The PDK used here is ASAP7 with modified .lib files: the timing, capacitance and power values were changed, while the .lef, .gds and wire RC files are unchanged. All results below are for the modified .lib, and differ from what the original PDK gives.

### src/rtl/mem_bus_ctrl.sv
// Bus controller from the CPU load/store port to NREG memory regions: one-hot region decode,
// posted writes, stalled reads. Define MEMBUS_PERF_CNT_EN to add read/stall performance counters.
module mem_bus_ctrl #(
    parameter int              DBUS    = 32,
    parameter int              ABUS    = 15,
    parameter int              RSEL    = 1,
    parameter int              NREG    = 2,
    parameter int              RD_LAT  = 1,
    parameter logic [DBUS-1:0] ERR_VAL = 32'hDEADBEEF
) (
    input  logic                   clk,
    input  logic                   rst,
    input  logic [ABUS-1:0]        cpu_addr,
    input  logic [DBUS-1:0]        cpu_wdata,
    input  logic                   cpu_we,
    input  logic                   cpu_re,
    output logic [DBUS-1:0]        cpu_rdata,
    output logic                   cpu_stall,
    output logic                   cpu_err,
    output logic [NREG-1:0]        mem_en,
    output logic                   mem_we,
    output logic                   mem_re,
    output logic [ABUS-RSEL-1:0]   mem_addr,
    output logic [DBUS-1:0]        mem_wdata,
    input  logic [NREG*DBUS-1:0]   mem_rdata
`ifdef MEMBUS_PERF_CNT_EN
    ,
    output logic [31:0]            rd_cnt,
    output logic [31:0]            stall_cnt
`endif
);

    localparam int LW = ABUS - RSEL;

    typedef enum logic [1:0] {IDLE, RD_WAIT, RESP} state_t;

    state_t          state;
    logic [3:0]      cnt;
    logic [RSEL-1:0] region;
    logic [RSEL-1:0] rd_sel;
    logic            in_range;
    logic [NREG-1:0] region_oh;
    logic [DBUS-1:0] rd_slice;

    assign region    = cpu_addr[ABUS-1 -: RSEL];
    assign in_range  = (32'(region) < 32'(NREG));
    assign cpu_stall = ((state == IDLE) && cpu_re && !cpu_we) || (state == RD_WAIT);

    // rd_sel remembers which region's data lane to capture at the end of the wait.
    always_comb begin
        region_oh = '0;
        rd_slice  = '0;
        for (int i = 0; i < NREG; i++) begin
            if (region == RSEL'(i)) region_oh[i] = 1'b1;
            if (rd_sel == RSEL'(i)) rd_slice = mem_rdata[i*DBUS +: DBUS];
        end
    end

    always_ff @(posedge clk or negedge rst) begin
        if (!rst) begin
            state     <= IDLE;
            cnt       <= '0;
            rd_sel    <= '0;
            cpu_rdata <= '0;
            cpu_err   <= 1'b0;
            mem_en    <= '0;
            mem_we    <= 1'b0;
            mem_re    <= 1'b0;
            mem_addr  <= '0;
            mem_wdata <= '0;
        end else begin
            mem_en  <= '0;
            mem_we  <= 1'b0;
            mem_re  <= 1'b0;
            cpu_err <= 1'b0;
            case (state)
                IDLE: begin
                    if (cpu_we) begin
                        // a read presented together with a write is dropped and flagged
                        cpu_err <= cpu_re || !in_range;
                        if (in_range) begin
                            mem_en    <= region_oh;
                            mem_we    <= 1'b1;
                            mem_addr  <= cpu_addr[LW-1:0];
                            mem_wdata <= cpu_wdata;
                        end
                    end else if (cpu_re) begin
                        if (in_range) begin
                            mem_en   <= region_oh;
                            mem_re   <= 1'b1;
                            mem_addr <= cpu_addr[LW-1:0];
                            rd_sel   <= region;
                            cnt      <= 4'(RD_LAT);
                            state    <= RD_WAIT;
                        end else begin
                            cpu_rdata <= ERR_VAL;
                            cpu_err   <= 1'b1;
                            state     <= RESP;
                        end
                    end
                end
                RD_WAIT: begin
                    cnt <= cnt - 4'd1;
                    if (cnt == 4'd1) begin
                        cpu_rdata <= rd_slice;
                        state     <= RESP;
                    end
                end
                default: state <= IDLE;
            endcase
        end
    end

`ifdef MEMBUS_PERF_CNT_EN
    always_ff @(posedge clk or negedge rst) begin
        if (!rst) begin
            rd_cnt    <= '0;
            stall_cnt <= '0;
        end else begin
            if ((state == RD_WAIT) && (cnt == 4'd1)) rd_cnt <= rd_cnt + 32'd1;
            if (cpu_stall) stall_cnt <= stall_cnt + 32'd1;
        end
    end
`endif

endmodule

### config.mk
export PLATFORM = asap7
export DESIGN_NAME = mem_bus_ctrl
export DESIGN_NICKNAME = d
export VERILOG_FILES = /design/src/rtl/mem_bus_ctrl.sv
export SDC_FILE = /design/constraint.sdc
export NUM_CORES = 1
export LEC_CHECK = 0
export CORE_MARGIN = 1
export CORE_UTILIZATION = 63
export CORNER = TC
export CTS_CLUSTER_SIZE = 24
export DETAILED_ROUTE_END_ITERATION = 6
export DONT_BUFFER_PORTS = 1
export GPL_ROUTABILITY_DRIVEN = 1
export PLACE_DENSITY = 0.86
export SLEW_MARGIN = 20
export SYNTH_ARGS = -nofsm -noshare
export SYNTH_HDL_FRONTEND = slang
export SYNTH_SLANG_ARGS = --single-unit
export TC_NLDM_LIB_FILES = /design/modified/asap7sc7p5t_AO_RVT_TT_nldm_211120.lib /design/modified/asap7sc7p5t_INVBUF_RVT_TT_nldm_220122.lib /design/modified/asap7sc7p5t_OA_RVT_TT_nldm_211120.lib /design/modified/asap7sc7p5t_SIMPLE_RVT_TT_nldm_211120.lib /design/modified/asap7sc7p5t_SEQ_RVT_TT_nldm_220123.lib
export TNS_END_PERCENT = 30
### constraint.sdc
# times in ps, capacitances in fF
create_clock -name clk -period 580 [get_ports clk]
set_clock_uncertainty 20 [all_clocks]
set_input_delay 58 -clock clk [delete_from_list [all_inputs] [get_ports clk]]
set_output_delay 58 -clock clk [all_outputs]
set_load 2 [all_outputs]
### asap7_excerpts/config.mk
# Excerpt of asap7/config.mk
# The design's config.mk overrides what is set with ?=.
export DONT_USE_CELLS          = *x1p*_ASAP7* *xp*_ASAP7*
export DONT_USE_CELLS          += SDF* ICG*
export IO_PLACER_H             ?= M4
export IO_PLACER_V             ?= M5
export PLACE_DENSITY ?= 0.60
export MIN_ROUTING_LAYER       ?= M2
export MIN_CLK_ROUTING_LAYER   ?= M4
export MAX_ROUTING_LAYER       ?= M7
### asap7_excerpts/tech.lef
# Excerpt of asap7/lef/asap7_tech_1x_201209.lef
LAYER M1
  TYPE ROUTING ;
  DIRECTION VERTICAL ;
  PITCH 0.036 ;
  WIDTH 0.018 ;
END M1
LAYER M2
  TYPE ROUTING ;
  DIRECTION HORIZONTAL ;
  WIDTH 0.018 ;
  PITCH 0.045 0.036 ;
END M2
LAYER M3
  TYPE ROUTING ;
  DIRECTION VERTICAL ;
  PITCH 0.036 ;
  WIDTH 0.018 ;
END M3
LAYER M4
  TYPE ROUTING ;
  DIRECTION HORIZONTAL ;
  PITCH 0.048 ;
  WIDTH 0.024 ;
END M4
LAYER M5
  TYPE ROUTING ;
  DIRECTION VERTICAL ;
  PITCH 0.048 ;
  WIDTH 0.024 ;
END M5
LAYER M6
  TYPE ROUTING ;
  DIRECTION HORIZONTAL ;
  PITCH 0.064 ;
  WIDTH 0.032 ;
END M6
LAYER M7
  TYPE ROUTING ;
  DIRECTION VERTICAL ;
  PITCH 0.064 ;
  WIDTH 0.032 ;
  TYPE ROUTING ;
  DIRECTION VERTICAL ;
END M7
# Excerpt of asap7/lef/asap7sc7p5t_28_R_1x_220121a.lef
SITE asap7sc7p5t
  CLASS CORE ;
  SIZE 0.054 BY 0.270 ;
END asap7sc7p5t
### asap7_excerpts/setRC.tcl
# Excerpt of asap7/setRC.tcl
# Resistance in kohm and capacitance in fF, per um of wire. Final timing uses extracted values instead.
set_layer_rc -layer M2 -resistance 4.62311E-02 -capacitance 1.84542E-01
set_layer_rc -layer M3 -resistance 3.63251E-02 -capacitance 1.53955E-01
set_layer_rc -layer M4 -resistance 2.03083E-02 -capacitance 1.89434E-01
set_layer_rc -layer M5 -resistance 1.93005E-02 -capacitance 1.71593E-01
set_layer_rc -layer M6 -resistance 1.18619E-02 -capacitance 1.76146E-01
set_layer_rc -layer M7 -resistance 1.25311E-02 -capacitance 1.47030E-01
set_wire_rc -signal -resistance 3.23151E-02 -capacitance 1.73323E-01
set_wire_rc -clock -resistance 5.13971E-02 -capacitance 1.44549E-01
### asap7_excerpts/modified/cells.lib
/* Modified .lib (not the original ASAP7 values) */
/* Excerpt of the modified library that the flow read. Cells: for some kinds of gate, the type with
   the most instances after synthesis (run 1). Some cells of the worst setup path after synthesis
   (run 1) are included. Delay tables are given for some arcs of that path, cut to the rows and
   columns near its slews and loads. The other tables are samples, cut to their first index points.
   Units and nominal conditions, the same in each file, are given once. Other cells, attributes and
   tables are omitted. */
/* /design/modified/asap7sc7p5t_AO_RVT_TT_nldm_211120.lib (modified) */
library (asap7sc7p5t_AO_RVT_TT_nldm_211120) {
  delay_model : table_lookup;
  capacitive_load_unit (1,ff);
  leakage_power_unit : "1pW";
  time_unit : "1ps";
  voltage_unit : "1V";
  input_threshold_pct_fall : 50;
  input_threshold_pct_rise : 50;
  nom_voltage : 0.7;
  output_threshold_pct_fall : 50;
  output_threshold_pct_rise : 50;
  slew_lower_threshold_pct_fall : 10;
  slew_lower_threshold_pct_rise : 10;
  slew_upper_threshold_pct_fall : 90;
  slew_upper_threshold_pct_rise : 90;
  lu_table_template (delay_template_7x7_x1) {
    variable_1 : input_net_transition;
    variable_2 : total_output_net_capacitance;
  }
  power_lut_template (power_template_7x7_x1) {
    variable_1 : input_transition_time;
    variable_2 : total_output_net_capacitance;
  }
  cell (AO21x1_ASAP7_75t_R) {
    area : 0.08748;
    leakage_power () {
      value : 160.16;
    }
    pin (Y) {
      direction : output;
      function : "(A1 * A2) + (B)";
      max_capacitance : 46.08;
      timing () {
        related_pin : "A1";
        timing_sense : positive_unate;
        timing_type : combinational;
        cell_rise (delay_template_7x7_x1) {
          index_1 ("5, 10");
          index_2 ("0.72, 1.44, 2.88");
          values ( \
            "25.0745, 29.9959, 38.9388", \
            "26.7406, 31.6597, 40.5943" \
          );
        }
      }
      internal_power () {
        related_pin : "B";
        when : "(!A1 * !A2)";
        rise_power (power_template_7x7_x1) {
          index_1 ("5, 10");
          index_2 ("0.72, 1.44, 2.88");
          values ( \
            "0.117244, 0.121946, 0.125796", \
            "0.112418, 0.116855, 0.120846" \
          );
        }
      }
    }
    pin (A1) {
      direction : input;
      capacitance : 0.539344;
    }
    pin (A2) {
      direction : input;
      capacitance : 0.552919;
    }
    pin (B) {
      direction : input;
      capacitance : 0.553615;
    }
  }
}
/* /design/modified/asap7sc7p5t_INVBUF_RVT_TT_nldm_220122.lib (modified) */
library (asap7sc7p5t_INVBUF_RVT_TT_nldm_211120) {
  lu_table_template (delay_template_7x7_x1) {
    variable_1 : input_net_transition;
    variable_2 : total_output_net_capacitance;
  }
  cell (BUFx2_ASAP7_75t_R) {
    area : 0.0729;
    leakage_power () {
      value : 184.175;
    }
    pin (Y) {
      direction : output;
      function : "A";
      max_capacitance : 92.16;
    }
    pin (A) {
      direction : input;
      capacitance : 0.438109;
    }
  }
  cell (BUFx3_ASAP7_75t_R) {
    area : 0.08748;
    pin (Y) {
      direction : output;
      function : "A";
      max_capacitance : 92.16;
      timing () {
        related_pin : "A";
        timing_sense : positive_unate;
        timing_type : combinational;
        cell_rise (delay_template_7x7_x1) {
          index_1 ("20, 40");
          index_2 ("1.44, 2.88, 5.76");
          values ( \
            "31.2109, 34.839, 41.2503", \
            "39.2095, 42.9456, 49.4641" \
          );
        }
      }
    }
    pin (A) {
      direction : input;
      capacitance : 0.516264;
    }
  }
  cell (INVx1_ASAP7_75t_R) {
    area : 0.04374;
    leakage_power () {
      value : 84.412;
    }
    pin (Y) {
      direction : output;
      function : "!A";
      max_capacitance : 46.08;
    }
    pin (A) {
      direction : input;
      capacitance : 0.483544;
    }
  }
  cell (INVx2_ASAP7_75t_R) {
    area : 0.05832;
    pin (Y) {
      direction : output;
      function : "!A";
      max_capacitance : 92.16;
      timing () {
        related_pin : "A";
        timing_sense : negative_unate;
        timing_type : combinational;
        cell_rise (delay_template_7x7_x1) {
          index_1 ("40, 80");
          index_2 ("1.44, 2.88, 5.76, 11.52");
          values ( \
            "16.9505, 22.8952, 31.7048, 45.1442", \
            "22.8284, 31.0566, 43.4343, 61.4107" \
          );
        }
      }
    }
    pin (A) {
      direction : input;
      capacitance : 0.930392;
    }
  }
}
/* /design/modified/asap7sc7p5t_OA_RVT_TT_nldm_211120.lib (modified) */
library (asap7sc7p5t_OA_RVT_TT_nldm_211120) {
  lu_table_template (delay_template_7x7_x1) {
    variable_1 : input_net_transition;
    variable_2 : total_output_net_capacitance;
  }
  cell (OA21x2_ASAP7_75t_R) {
    area : 0.10206;
    leakage_power () {
      value : 254.285;
    }
    pin (Y) {
      direction : output;
      function : "(A1 * B) + (A2 * B)";
      max_capacitance : 92.16;
      timing () {
        related_pin : "A2";
        timing_sense : positive_unate;
        timing_type : combinational;
        cell_rise (delay_template_7x7_x1) {
          index_1 ("20, 40");
          index_2 ("1.44, 2.88, 5.76");
          values ( \
            "36.619, 42.0318, 51.3083", \
            "44.4685, 49.9555, 59.301" \
          );
        }
      }
    }
    pin (A1) {
      direction : input;
      capacitance : 0.427107;
    }
    pin (A2) {
      direction : input;
      capacitance : 0.450366;
    }
    pin (B) {
      direction : input;
      capacitance : 0.440944;
    }
  }
}
/* /design/modified/asap7sc7p5t_SIMPLE_RVT_TT_nldm_211120.lib (modified) */
library (asap7sc7p5t_SIMPLE_RVT_TT_nldm_211120) {
  lu_table_template (delay_template_7x7_x1) {
    variable_1 : input_net_transition;
    variable_2 : total_output_net_capacitance;
  }
  power_lut_template (power_template_7x7_x1) {
    variable_1 : input_transition_time;
    variable_2 : total_output_net_capacitance;
  }
  cell (AND2x2_ASAP7_75t_R) {
    area : 0.08748;
    leakage_power () {
      value : 215.692;
    }
    pin (Y) {
      direction : output;
      function : "(A * B)";
      max_capacitance : 92.16;
      timing () {
        related_pin : "A";
        timing_sense : positive_unate;
        timing_type : combinational;
        cell_rise (delay_template_7x7_x1) {
          index_1 ("5, 10, 20");
          index_2 ("1.44, 2.88, 5.76");
          values ( \
            "35.1227, 41.5992, 52.8517", \
            "37.312, 43.7691, 55.0649", \
            "41.4847, 47.9307, 59.1976" \
          );
        }
      }
    }
    pin (A) {
      direction : input;
      capacitance : 0.434993;
    }
    pin (B) {
      direction : input;
      capacitance : 0.47369;
    }
  }
  cell (NAND2x1_ASAP7_75t_R) {
    area : 0.08748;
    leakage_power () {
      value : 223.527;
    }
    pin (Y) {
      direction : output;
      function : "(!A) + (!B)";
      max_capacitance : 46.08;
      timing () {
        related_pin : "B";
        timing_sense : negative_unate;
        timing_type : combinational;
        cell_fall (delay_template_7x7_x1) {
          index_1 ("20, 40, 80, 160");
          index_2 ("0.72, 1.44, 2.88");
          values ( \
            "12.5654, 16.1238, 21.8272", \
            "15.8716, 20.786, 28.4955", \
            "19.6568, 26.3071, 36.9251", \
            "23.7023, 32.7433, 47.3122" \
          );
        }
      }
    }
    pin (A) {
      direction : input;
      capacitance : 0.851557;
    }
    pin (B) {
      direction : input;
      capacitance : 0.851685;
    }
  }
  cell (NOR2x1_ASAP7_75t_R) {
    area : 0.08748;
    leakage_power () {
      value : 162.484;
    }
    pin (Y) {
      direction : output;
      function : "(!A * !B)";
      max_capacitance : 46.08;
      timing () {
        related_pin : "A";
        timing_sense : negative_unate;
        timing_type : combinational;
        cell_rise (delay_template_7x7_x1) {
          index_1 ("5, 10, 20");
          index_2 ("0.72, 1.44, 2.88");
          values ( \
            "9.78094, 12.7377, 18.5626", \
            "11.3655, 14.3456, 20.2008", \
            "13.8814, 17.1975, 23.0841" \
          );
        }
      }
      internal_power () {
        related_pin : "B";
        rise_power (power_template_7x7_x1) {
          index_1 ("5, 10, 20");
          index_2 ("0.72, 1.44, 2.88");
          values ( \
            "0.28282, 0.288363, 0.292346", \
            "0.273854, 0.282383, 0.284749", \
            "0.267697, 0.272242, 0.277291" \
          );
        }
      }
    }
    pin (A) {
      direction : input;
      capacitance : 0.761034;
    }
    pin (B) {
      direction : input;
      capacitance : 0.773057;
    }
  }
  cell (OR2x2_ASAP7_75t_R) {
    area : 0.08748;
    leakage_power () {
      value : 294.365;
    }
    pin (Y) {
      direction : output;
      function : "(A) + (B)";
      max_capacitance : 92.16;
    }
    pin (A) {
      direction : input;
      capacitance : 0.349635;
    }
    pin (B) {
      direction : input;
      capacitance : 0.359327;
    }
  }
  cell (OR5x2_ASAP7_75t_R) {
    area : 0.13122;
    pin (Y) {
      direction : output;
      function : "(A) + (B) + (C) + (D) + (E)";
      max_capacitance : 92.16;
      timing () {
        related_pin : "E";
        timing_sense : positive_unate;
        timing_type : combinational;
        cell_fall (delay_template_7x7_x1) {
          index_1 ("20, 40");
          index_2 ("2.88, 5.76");
          values ( \
            "100.395, 113.127", \
            "105.392, 118.147" \
          );
        }
      }
    }
    pin (A) {
      direction : input;
      capacitance : 0.356802;
    }
    pin (B) {
      direction : input;
      capacitance : 0.32394;
    }
    pin (C) {
      direction : input;
      capacitance : 0.322667;
    }
    pin (D) {
      direction : input;
      capacitance : 0.323715;
    }
    pin (E) {
      direction : input;
      capacitance : 0.349273;
    }
  }
  cell (TIEHIx1_ASAP7_75t_R) {
    area : 0.04374;
    leakage_power () {
      value : 2.1307;
    }
    pin (H) {
      direction : output;
      function : "1";
    }
  }
  cell (XNOR2x2_ASAP7_75t_R) {
    area : 0.16038;
    leakage_power () {
      value : 309.863;
    }
    pin (Y) {
      direction : output;
      function : "(A * B) + (!A * !B)";
      max_capacitance : 92.16;
      timing () {
        related_pin : "A";
        timing_sense : positive_unate;
        timing_type : combinational;
        when : "B";
        cell_rise (delay_template_7x7_x1) {
          index_1 ("5, 10");
          index_2 ("1.44, 2.88, 5.76");
          values ( \
            "39.7725, 46.4847, 58.0116", \
            "41.8695, 48.5808, 60.1101" \
          );
        }
      }
    }
    pin (A) {
      direction : input;
      capacitance : 0.81703;
    }
    pin (B) {
      direction : input;
      capacitance : 0.789892;
    }
  }
}
/* /design/modified/asap7sc7p5t_SEQ_RVT_TT_nldm_220123.lib (modified) */
library (asap7sc7p5t_SEQ_RVT_TT_nldm_220123) {
  lu_table_template (delay_template_7x7) {
    variable_1 : input_net_transition;
    variable_2 : total_output_net_capacitance;
  }
  power_lut_template (passive_power_template_7x1) {
    variable_1 : input_transition_time;
  }
  cell (DFFASRHQNx1_ASAP7_75t_R) {
    area : 0.37908;
    leakage_power () {
      value : 487.658;
    }
    pin (QN) {
      direction : output;
      function : "IQN";
      max_capacitance : 46.08;
      timing () {
        related_pin : "CLK";
        timing_sense : non_unate;
        timing_type : rising_edge;
        cell_rise (delay_template_7x7) {
          index_1 ("5, 10, 20");
          index_2 ("1.44, 2.88, 5.76");
          values ( \
            "83.5794, 96.2024, 117.081", \
            "86.1295, 98.761, 119.641", \
            "91.1211, 103.739, 124.612" \
          );
        }
      }
    }
    pin (CLK) {
      direction : input;
      capacitance : 0.462899;
      internal_power () {
        when : "(!D * !RESETN * !SETN * !QN)";
        rise_power (passive_power_template_7x1) {
          index_1 ("5, 10");
          values ( \
            "0.205601, 0.203363" \
          );
        }
      }
    }
    pin (D) {
      direction : input;
      capacitance : 0.561679;
    }
    pin (RESETN) {
      direction : input;
      capacitance : 0.73979;
    }
    pin (SETN) {
      direction : input;
      capacitance : 1.07945;
    }
    ff (IQN,IQNN) {
      clear : "!SETN";
      clocked_on : "CLK";
      next_state : "!D";
      preset : "!RESETN";
    }
  }
}
Results with the modified .lib:
; After elaboration in Yosys (flattened, before gate mapping)
; Cells that the tools add are included.
[classes]
add_sub_neg = 1
n_mul = 0
div = 0
order_cmp = 0
eq_ne = 5
n_shift = 0
n_mux = 22
n_bitwise = 1
n_reduce_logical = 13
[ops]
columns = op, n
row1 = 2-to-1 mux 32 bit, 1
row2 = 2-to-1 mux 14 bit, 2
row3 = 2-to-1 mux 2 bit, 6
row4 = 2-to-1 mux 1 bit, 9
row5 = AND reduction 3 bit, 3
row6 = 2-to-1 mux 4 bit, 2
row7 = case mux 4 bit (2 select lines), 1
row8 = AND reduction 2 bit, 3
row9 = equality test 4 x 1 -> 1 bit (second input constant), 1
row10 = inequality test 2 bit (second input constant), 2
row11 = case mux 2 bit (2 select lines), 1
row12 = nonzero test 2 bit, 2
row13 = subtractor 4 x 1 -> 4 bit (second input constant), 1
row14 = equality test 2 x 1 -> 1 bit (second input constant), 1
row15 = logical AND 1 bit, 2
row16 = zero test 2 bit, 1
row17 = inequality test 2 x 1 -> 1 bit (second input constant), 1
row18 = zero test 1 bit, 1
row19 = logical OR 1 bit, 1
row20 = inverter 1 bit, 1
[word_totals]
reg_bits = 90
latch_bits = 0
ramBits = 0
mem_bits_ro = 0
input_bits = 115
output_inout_bits = 84
word_cells = 52
n_memories = 0

; Longest topological paths before layout
; Gate-level depths: netlist (run 1).
[depth]
word_depth = 4
ltp_mapped = 5
depth_no_buf = 4

; Worst setup path before layout (run 1)
; OpenSTA, ideal clock, no wires.
[synth_timing]
path_type = reg2reg
start = reg cnt[2]
end = reg cpu_rdata[0]
setup_ps = 32.6
arrival_time_ps = 322.0
t_required_ps = 527.4
path_slack_ps = 205.4
stages_incl_launch_ff = 6
n_path_buf = 1
synth_period_minus_slack_ps = 374.6
cell_sequence = DFFASRHQNx1 -> NAND2x1 -> OR5x2 -> INVx2 -> BUFx3 -> OA21x2
[synth_between]
elab_chain_cells = 2
[synth_rtl]
columns = item, line_no
row1 = from (decl), 38  ; logic [3:0] cnt;
row2 = from (signal assigned), 93  ; cnt <= 4'(RD_LAT);
row3 = from (signal assigned), 103  ; cnt <= cnt - 4'd1;
row4 = equality test 4 x 1 -> 1 bit, 104  ; if (cnt == 4'd1) begin
row5 = AND reduction 2 bit (no source line), n/a
row6 = to (signal assigned), 105  ; cpu_rdata <= rd_slice;
row7 = to (decl), 17  ; output logic [DBUS-1:0] cpu_rdata,
; No other way between the ends.
; A chain may end at the register's enable or synchronous reset.

; Worst setup path in the final report (run 1)
[layout_timing]
start = reg state[1]
end = out cpu_stall
[layout_between]
elab_chain_cells = 4
elab_cells_between_ends = 5
cone_classes = eq/ne: 1 / reduce/logical: 4
[layout_rtl]
columns = item, line_no
row1 = from (decl), 37  ; state_t state;
row2 = from (signal assigned), 61  ; state <= IDLE;
row3 = from (signal assigned), 94  ; state <= RD_WAIT;
row4 = from (signal assigned), 98  ; state <= RESP;
row5 = zero test 2 bit, 47  ; assign cpu_stall = ((state == IDLE) && cpu_re && !cpu_we) || (state == RD_WAIT);
row6 = logical AND 1 bit (2 in a row), 47
row7 = logical OR 1 bit *, 47
row8 = to (decl), 18  ; output logic cpu_stall,
; Mark *: on every way between the ends. The rest lies on a longest branch, timed or not.

; Cells and area after synthesis (run 1), for the excerpt's cell types
[synth_cell_usage]
columns = cell, n, area_um2
row1 = INVx1, 91, 3.980
row2 = DFFASRHQNx1, 90, 34.117
row3 = AO21x1, 82, 7.173
row4 = NOR2x1, 47, 4.112
row5 = AND2x2, 37, 3.237
row6 = OR2x2, 34, 2.974
row7 = OA21x2, 33, 3.368
row8 = BUFx2, 18, 1.312
row9 = BUFx3, 3, 0.262
row10 = XNOR2x2, 1, 0.160
row11 = OR5x2, 1, 0.131
row12 = NAND2x1, 1, 0.087
row13 = INVx2, 1, 0.058
row14 = TIEHIx1, 1, 0.044
row15 = other types (8), 12, 1.473
row16 = all cells, 452, 62.490

; Slew, load and delay along the worst setup path after synthesis (run 1)
; OpenSTA, ideal clock, no wires.
[synth_path_start]
path_type = reg2reg
launch_clock_arrival_ps = 0.0
[synth_arcs]
columns = cell, arc, edge_in_out, input_slew_ps, load_fF, cell_delay_ps, out_arrival_ps
row1 = DFFASRHQNx1, CLK->QN, rise->rise, 0.0, 2.56, 90.8, 90.8
row2 = NAND2x1, B->Y, rise->fall, 53.9, 0.73, 17.3, 108.1
row3 = OR5x2, E->Y, fall->fall, 20.9, 4.59, 108.2, 216.3
row4 = INVx2, A->Y, fall->rise, 50.4, 3.37, 26.7, 242.9
row5 = BUFx3, A->Y, rise->rise, 30.8, 4.50, 42.9, 285.8
row6 = OA21x2, A2->Y, rise->rise, 27.4, 0.56, 36.2, 322.0
[synth_path_end]
arrival_time_ps = 322.0
t_required_ps = 527.4
path_slack_ps = 205.4

Results with the modified .lib:
==> impl_results.md, run 1 <==
* Num Clock Sinks at 90
* Inserted Clock Buffers at 9
* Worst-Margin Slew at 200 ps
* Root Buffer: BUFx2
* Setup bufs post-CTS at 0
* Slack of the critical path at 69.8 ps
* RR Startpoint: state[1]
* Relative slew slack at 37.7%
* Core area at 96.1 um^2
* FMAX at 1960 MHz
* Nets at 888
* RSZ-0062 raised after global routing: false
* Net Sw Frac at 41.4%
* Final HPWL DP at 883 um
* First-pass GRT wire length at 2120 um
* Power per cell area at 10300 nW/um^2
* GPL Wtd Cong at 0.583
* Synth cell types at 22
* WL M2 at 453 um
* Hold WC Path Type: input port to register
* Worst Setup SP: state[1]
* Final Total Pwr at 0.898 mW
* Pre-CTS setup slack at 146 ps
* Most frequent cells in the layout: 246 x BUFx2, 92 x INVx1, 90 x DFFASRHQNx1, 90 x TIEHIx1, 82 x AO21x1
* Vias at 5516
* Clk slew on worst S/H paths at 79 ps
* Pint at 0.526 mW
* Commonest non-fill, non-tap cell in the layout: BUFx2
* CP required at 502 ps
* RR Endpoint: mem_wdata[27]
* Share of cells above drive strength 1 at 47.4%
* Slew Limit Fails at 0
* GRT Util Overall at 11.6%
* R2R depth at 7
* Largest net degree at the start of global routing at 91
* CTS Buffer Depth at 2
* Reg2reg setup slack at 83 ps
* Cell row count at 36
* Comb pwr share at 56.7%
* Drt via density at 6.49
* Synth area leaders: DFFASRHQNx1 55%, AO21x1 11%, NOR2x1 6.6%, INVx1 6.4%, OA21x2 5.4%
* Async S/R FF share, synth at 100%
* Initial DRC count at 152
* Crit path kind: register to primary output
* Max-cap violations at 0
* Global route overflow at 0
* Routed wire length on M4 at 273 um
* Arrival @ worst endpoint at 432 ps
* Htree depth at 3
* Seq pwr share at 32.7%
* Leak at 90.5 nW
* Final WL at 1880 um
* Setup violations, final at 0
* Min-Delay Startpoint: cpu_addr[8]
* Primary FF master, synth: DFFASRHQNx1
* Hold Path End: mem_addr[8]
* Die W at 12.0 um
* Ys Warns at 1
* CP Max Fanout at 9
* Peak VDD IR at 4.22 mV
* Min Tclk post-route at 510 ps
* Ports at 199
* Final worst-path cycle share at 88.0%
* Clock Power Share at 10.6%
* Die H at 12.0 um
* Worst setup EP type: primary output
* CTS tree: built
* Cell type with the largest total area after synthesis: DFFASRHQNx1
* Layout area overhead at 39.3%
* Mapped Area at 62.5 um^2
* Worst setup SP type: register
* Drt pass-1 iters at 4
* Initial Util at 65.1%
* Clk Latency, worst-skew pair at 105 ps
* M3 WL at 999 um
* NetSw at 0.372 mW
* Setup TNS at 0 ps
* Final Hold Vio Count at 0
* Synthesis-stage register bit count at 90
* Filler cells at 286
* # port buffers at 0
* N_diodes at 0
* # DRC at 0
* Status: complete, no violations
* Vias in the first global route at 4593
* Number of cells on the worst hold path at 4
* Syn Inst Count at 452
* Sequential area share after synthesis at 54.6%
* Die area at 143 um^2
* Post-synthesis area per instance at 0.138 um^2
* Share of the synthesized area in the top cell type at 54.6%
* Routed Antenna Nets at 0
* Routed length per instance at 2.21 um
cell type report:
| type | instances | area [um^2] | share of cell area (%) |
|---|---|---|---|
| well taps | 72 | 2.10 | 2.41 |
| clock buffers | 9 | 0.656 | 0.754 |
| inverters | 92 | 4.04 | 4.64 |
| clock inverters | 7 | 1.36 | 1.56 |
| flip-flops and latches | 90 | 34.1 | 39.2 |
| multi-input cells | 244 | 22.1 | 25.4 |
| repair buffers | 246 | 18.7 | 21.5 |
| tie cells | 90 | 3.94 | 4.52 |
worst max-delay path: stages (launching register included):
cell and delay [ps]:
DFFASRHQNx1 126, AND4x1 124, OR2x2 76
sequential cells by signal, indices dropped and copies added (netlist names):
register	cells
cpu_rdata	32
state	2
mem_we	1
cpu_err	1
mem_en	2
mem_wdata	32
mem_addr	14
rd_sel	1
mem_re	1
cnt	4
stage by stage:
| step | instances | area (um^2) | utilization [%] | hold WS [ps] |
|---|---|---|---|---|
| after floorplan | 541 | 66.4 | - | 6.68 |
| after global placement | 593 | 66.8 | 69.5 | 7.22 |
| after detailed placement | 593 | 66.8 | 69.5 | 7.13 |
| after CTS | 732 | 77.9 | 81.1 | -29.6 |
| after global routing | 850 | 87.0 | 90.6 | -2.33 |
| final | 850 | 87.0 | 90.6 | 4.76 |
routing by layer:
layer,vias to the layer above,track usage [%],part of all wire (%)
M7,-,0,0
M6,0,0,0
M5,0,5.99,8.0
M4,151,4.52,15
M3,667,24.4,53
M2,2774,22.6,24
M1,1924,-,-
synth_stat cells, types with 2 or more instances:
| cell type | number |
|---|---|
| OR2x2 | 34 |
| BUFx6f | 4 |
| INVx1 | 91 |
| DFFASRHQNx1 | 90 |
| NOR2x1 | 47 |
| AO21x1 | 82 |
| AND4x1 | 2 |
| AND2x2 | 37 |
| BUFx3 | 3 |
| OA21x2 | 33 |
| BUFx2 | 18 |
cell families (layout without fill, tap and decap cells):
kind of cell / Yosys count / in the layout / synth area share, %
AO/OA/AOI/OAI: 118 / 118 / 17.5
XOR/XNOR: 1 / 1 / 0.257
buffers and inverters: 117 / 354 / 9.92
flip-flops: 90 / 90 / 54.6
other: 1 / 90 / 0.0700
AND/OR/NAND/NOR: 125 / 125 / 17.6
power by group through the flow:
stage,Sequential (mW),Clock (mW),Combinational (mW)
5_1_grt,0.297,0.0994,0.528
3_5_place_dp,0.291,0,0.391
4_1_cts,0.286,0.0921,0.456
3_3_place_gp,0.289,0,0.385
6_report,0.294,0.0951,0.510
2_1_floorplan,0.281,0,0.372
worst max path at each step:
stage                    to  slack [ps]  depth (start not counted)
6_report          cpu_stall          70                          2
3_5_place_dp   cpu_rdata[7]         146                          5
5_1_grt           cpu_stall          51                          2
4_1_cts           cpu_stall          72                          2
3_3_place_gp   cpu_rdata[1]         155                          5
2_1_floorplan  cpu_rdata[0]         205                          5
what timing repair did:
item | CTS | global route
setup endpoints to repair | 0 | 0
endpoints found under the hold margin | 173 | 70
hold buffers | 123 | 116
Power figures use the tool's default switching activity.
==> inputs of run 2 (changes only) <==
Settings changed: CTS_BUF_LIST set to BUFx16f_ASAP7_75t_R.
Results with the modified .lib:
==> run 2 against run 1 <==
  * Non-clock buffer count down 150
  * Register-to-register slack better by 61 ps
  * First-iteration DRC count down 14%
  * Via count down 19%
  * Largest power group unchanged
  * Sequential power about the same
  * Setup slack better by 54 ps
  * Sequential share of layout area up 4.4 points
  * Hold slack worse by 4.5 ps
  * Highest routed layer unchanged
  * Wire length down 27%
  * Fmax up 12%
  * Clock power up 87%
  * Die area unchanged
==> impl_results.md, run 2 (synthesis gave the netlist of run 1 again) <==
* Status: complete, no violations
* WL M2 at 397 um
* Nets at 738
* Crit path max-delay family: simple AND/OR/NAND/NOR gates
* Commonest non-fill, non-tap cell in the layout: INVx1
* Setup violations, final at 0
* Die W at 12.0 um
* Leak at 81.6 nW
* N_diodes at 0
* Clk slew on worst S/H paths at 19 ps
* Routed wire length on M4 at 182 um
* Drt via density at 6.38
* Filler cells at 418
* Num Clock Sinks at 90
* Hold WC Path Type: input port to asynchronous set/reset pin
* R2R depth at 5
* CTS Buffer Depth at 2
* Share of cells above drive strength 1 at 34.9%
* Worst setup EP type: primary output
* Inserted Clock Buffers at 9
* Non-filler cells, final at 700
* Clk Latency, worst-skew pair at 71 ps
* CP Max Fanout at 9
* Min Tclk post-route at 456 ps
* Min Hold Slack at 0.221 ps
* Relative slew slack at 39.0%
* Uppermost layer routed: M5
* Vias in the first global route at 4316
* Routed Antenna Nets at 0
* Slowest-stage cell, CP: AND4x1
* Htree depth at 3
* Largest net degree at the start of global routing at 91
* M3 WL at 669 um
* Cells after DPL at 593
* Cell row count at 36
* CP required at 502 ps
* Slew Limit Fails at 0
* Final WL at 1380 um
* Ports at 199
* Power per cell area at 11700 nW/um^2
* GRT Util Overall at 11.1%
* Vias at 4466
* Worst setup SP type: register
* Crit path kind: register to primary output
* Setup TNS at 0 ps
* FMAX at 2190 MHz
* CTS tree: built
* Initial DRC count at 130
* Die H at 12.0 um
* Routed length per instance at 1.97 um
* Root Buffer: BUFx16f
* First-pass GRT wire length at 2010 um
* Layout area overhead at 25.2%
* CP Cell Sequence: AND4x1 -> OR2x2
* Most frequent cells in the layout: 92 x INVx1, 90 x DFFASRHQNx1, 90 x TIEHIx1, 88 x BUFx2, 82 x AO21x1
* CP bufs+invs at 0
* Final Hold Vio Count at 0
* Arrival @ worst endpoint at 378 ps
* Peak VDD IR at 5.43 mV
* # DRC at 0
* Drt pass-1 iters at 4
* Final worst-path cycle share at 78.7%
* Die area at 143 um^2
* # port buffers at 0
* CP Depth at 2
* Top Registers: cpu_rdata x32, mem_wdata x32, mem_addr x14
* Max-cap violations at 0
* Initial Util at 65.1%
* CP peak stage delay at 124 ps
* GPL Wtd Cong at 0.583
* Worst-Margin Slew at 195 ps
* Core area at 96.1 um^2
* Global route overflow at 0
* RSZ-0062 raised after global routing: false
* Final HPWL DP at 883 um
run 2: changes by cell type in the layout (fill, tap and decap cells not counted):
| cell | change |
|---|---|
| BUFx2 | -158 |
| BUFx16f | +9 |
| BUFx8 | -1 |
run 2: layout make-up:
type	count	area [um^2]	area share [%]
tie	90	3.94	5.03
sequential	90	34.1	43.6
clock buffer	9	2.89	3.69
tap	72	2.10	2.68
clock inverter	7	1.36	1.73
multi-input combinational	244	22.1	28.3
inverter	92	4.04	5.16
timing repair buffer	96	7.67	9.80
run 2: layer usage:
layer,track usage [%],vias to the layer above
M4,4.72,122
M5,6.05,0
M1,-,1624
M7,0,-
M3,22.9,408
M2,21.3,2312
M6,0,0
run 2: what timing repair did:
action,in CTS,in global routing
setup buffers,0,0
setup endpoints to repair,0,0
hold buffers,80,9
hold endpoints to repair,139,9
run 2: worst paths after layout:
kind                                    from             to  slack, ps
worst max-delay path                state[0]      cpu_stall        124
worst min-delay path                     rst  cpu_rdata[17]        0.2
worst max register to register        rd_sel   cpu_rdata[7]        144
worst min register to register  mem_wdata[1]   mem_wdata[1]         88
max in group asynchronous                rst         mem_we        475
min in group clk                cpu_wdata[8]   mem_wdata[8]          3
run 2: worst register-to-register path, delay by kind of cell, from the launching register on:
family	cells	stage delay, ps
AOI/OAI and AO/OA	2	61
buffers and inverters	1	88
DFF	1	164
and+or+nand+nor	2	93
run 2: power breakdown:
group          total (mW)  switching [mW]  leakage (nW)  internal, mW
clock               0.178          0.0768          7.78         0.101
sequential          0.291          0.0493          26.7         0.241
combinational       0.444           0.219          47.1         0.225
total               0.913           0.345          81.6         0.567
run 2: stage by stage:
stage          power (mW)  setup slack, ps  util, %  instance area (um^2)
2_1_floorplan       0.653              205        -                  66.4
3_3_place_gp        0.674              155     69.5                  66.8
3_5_place_dp        0.682              146     69.5                  66.8
4_1_cts             0.897              122     80.1                  76.9
5_1_grt             0.946              108     81.5                  78.2
6_report            0.913              124     81.5                  78.2
==> inputs of run 3 (changes only) <==
Settings changed: ABC_AREA set to 1, CORE_UTILIZATION 63 to 57, PLACE_DENSITY 0.86 to 0.83.
Clock period 580 ps to 380 ps, I/O delays scaled along.
Results with the modified .lib:
==> run 3 against run 2 <==
  * The flow now finishes with violations (negative setup slack)
  * Area after synthesis grew 26%
  * Sequential cell count is the same
  * Setup slack lost 130 ps
  * Final cell count grew 49%
  * Combinational power grew 120%
  * Sequential share of layout area shrank 12 points
  * Critical path type unchanged
  * Synthesized cell count grew 29%
  * Utilization shrank 1.7 points
==> impl_results.md, run 3 <==
* First-pass GRT wire length at 2520 um
* RR Startpoint: state[1]
* Post-synthesis area per instance at 0.135 um^2
* WL M2 at 534 um
* Primary FF master, synth: DFFASRHQNx1
* M4 Use GR at 4.52%
* Slack of the critical path at -1.62 ps
* Final Hold Vio Count at 0
* Vias at 6167
* Syn Inst Count at 582
* Worst setup SP type: register
* Synth area leaders: DFFASRHQNx1 44%, NOR2x1 21%, INVx1 7.8%, NOR2x2 7.4%, NOR3x1 7.0%
* Relative slew slack at 46.8%
* Number of cells on the worst hold path at 4
* Share of the synthesized area in the top cell type at 43.5%
* CTS tree: built
* Final HPWL DP at 1060 um
* Cell type with the largest total area after synthesis: DFFASRHQNx1
* Final Util at 79.8%
* Power per cell area at 15300 nW/um^2
* Worst setup EP type: primary output
* Drt via density at 5.93
* Die W at 13.7 um
* Largest net degree at the start of global routing at 56
* CP required at 322 ps
* Nets at 1064
* Synth cell types at 17
* Crit path kind: register to primary output
* CP Max Fanout at 14
* CP peak stage delay at 105 ps
* # DRC at 0
* N_diodes at 0
* Post-layout instance area at 108 um^2
* Crit path max-delay family: flip-flops
* CP bufs+invs at 2
* Initial DRC count at 172
* Clk Latency, worst-skew pair at 72 ps
* Synthesis-stage register bit count at 90
* Final WL at 1930 um
* Share of cells above drive strength 1 at 37.4%
* RR Endpoint: mem_addr[5]
* GRT Util Overall at 10.3%
* R2R depth at 7
* Routed Antenna Nets at 0
* Mapped Area at 78.4 um^2
* Most frequent cells in the layout: 273 x BUFx2, 184 x NOR2x1, 139 x INVx1, 90 x DFFASRHQNx1, 90 x TIEHIx1
* Hold WC Path Type: input port to register
* Hold Path End: state[0]
* Die H at 13.7 um
* GPL Wtd Cong at 0.576
* Routed length per instance at 1.85 um
* Peak VDD IR at 5.65 mV
* Ports at 199
* Htree depth at 3
* Leak at 113 nW
* Slowest-stage cell, CP: DFFASRHQNx1
* RSZ-0062 raised after global routing: true
* Clk slew on worst S/H paths at 19 ps
* Global route overflow at 0
* CTS Buffer Depth at 2
* Setup violations, final at 1
* M3 WL at 1040 um
* Slew Limit Fails at 0
* Violated checks: negative setup slack
* Routed wire length on M4 at 227 um
* Async S/R FF share, synth at 100%
* Final worst-path cycle share at 100%
* Min-Delay Startpoint: cpu_we
* Max-cap violations at 0
* Num Clock Sinks at 90
* Arrival @ worst endpoint at 324 ps
* Layout area overhead at 37.8%
* Top Registers: cpu_rdata x32, mem_wdata x32, mem_addr x14
* Status: finished, violations left
* Root Buffer: BUFx16f
* M3 Track Usage GR at 22.2%
* Most frequent cell after synthesis: NOR2x1
* Min Hold Slack at 0.936 ps
* Commonest non-fill, non-tap cell in the layout: BUFx2
* Min Tclk post-route at 382 ps
* Sequential area share after synthesis at 43.5%
* Die area at 188 um^2
* GR peak layer: M3
* FMAX at 2620 MHz
* Reg2reg setup slack at 6 ps
* Inserted Clock Buffers at 9
* Vias in the first global route at 5523
* Post-synth top cells: 184 x NOR2x1, 139 x INVx1, 90 x DFFASRHQNx1, 46 x AOI21x1, 40 x NOR2x2
* Drt pass-1 iters at 4
* Core area at 135 um^2
* Initial Util at 57.9%
* # port buffers at 0
* M2 Usage GRT at 18.8%
* Setup TNS at -1.62 ps
* CP Cell Sequence: NAND2x2 -> BUFx12f -> OAI21x1 -> BUFx3
* Worst-Margin Slew at 170 ps
* Placed Area at 83.5 um^2
* Cell row count at 43
* Ys Warns at 1
-- run 3: changes by cell type in the layout (fill, tap and decap cells not counted), sizes merged, moves of 33 or more --
cell	before	now
OA21	33	0
INV	96	148
AO21	82	0
AND2	37	2
BUF	105	302
NOR2	47	224
NOR3	0	34
AOI21	1	46
OR2	34	0
-- run 3: logic make-up after synthesis --
family	Yosys count	share of synthesized area [%]
simple gates	270	36.5
buf+inv	168	12.1
flops	90	43.5
compound gates	53	7.88
other cells	1	0.0558
-- run 3: power breakdown --
group / internal, mW / leakage, nW / switching [mW]
sequential: 0.375 / 28.1 / 0.0377
clock: 0.150 / 7.48 / 0.112
combinational: 0.390 / 77.2 / 0.590
total: 0.915 / 113 / 0.740
-- run 3: how the worst max path moves through the flow --
| stage | startpoint | end | slack [ps] | cells after the start |
|---|---|---|---|---|
| floorplan | state[1] | mem_wdata[10] | 51 | 5 |
| global placement | state[0] | cpu_rdata[24] | 40 | 6 |
| finish | state[1] | cpu_stall | -2 | 4 |
| CTS | state[1] | cpu_stall | 0.6 | 4 |
| detailed placement | state[0] | cpu_rdata[27] | 37 | 6 |
| global route | state[1] | cpu_stall | -11 | 4 |
-- run 3: layer usage --
| layer | up-vias | share of wire [%] |
|---|---|---|
| M2 | 3211 | 28 |
| M6 | 0 | 0 |
| M7 | - | 0 |
| M3 | 506 | 54 |
| M1 | 2311 | - |
| M5 | 0 | 6.6 |
| M4 | 139 | 12 |
-- run 3: per-stage QoR --
step / instances / setup WS (ps) / total power, mW
finish: 1040 / -1.62 / 1.66
global route: 1040 / -11.4 / 1.72
CTS: 920 / 0.631 / 1.58
detailed placement: 746 / 37.0 / 1.24
global placement: 746 / 40.3 / 1.22
floorplan: 671 / 50.9 / 1.17
-- run 3: final cells by class --
class,instances,area [um^2]
flip-flops and latches,90,34.1
repair buffers,293,22.7
well taps,86,2.51
multi-input cells,323,34.8
inverters,142,6.27
fillers,504,27.4
clock inverters,7,0.860
tie cells,90,3.94
clock buffers,9,2.89
-- run 3: worst register-to-register path: stages (launching register included) --
cell,delay (ps)
DFFASRHQNx1,102
BUFx3,47
NAND2x2,21
NOR2x1,35
BUFx6f,49
NOR2x1,18
AOI21x1,23
BUFx2,34
-- run 3: repair_timing --
action	CTS	global route
hold buffers	156	119
gates cloned	0	1
setup buffers	2	0
pin swaps	1	1
setup endpoints to repair	1	23
hold endpoints to repair	178	56
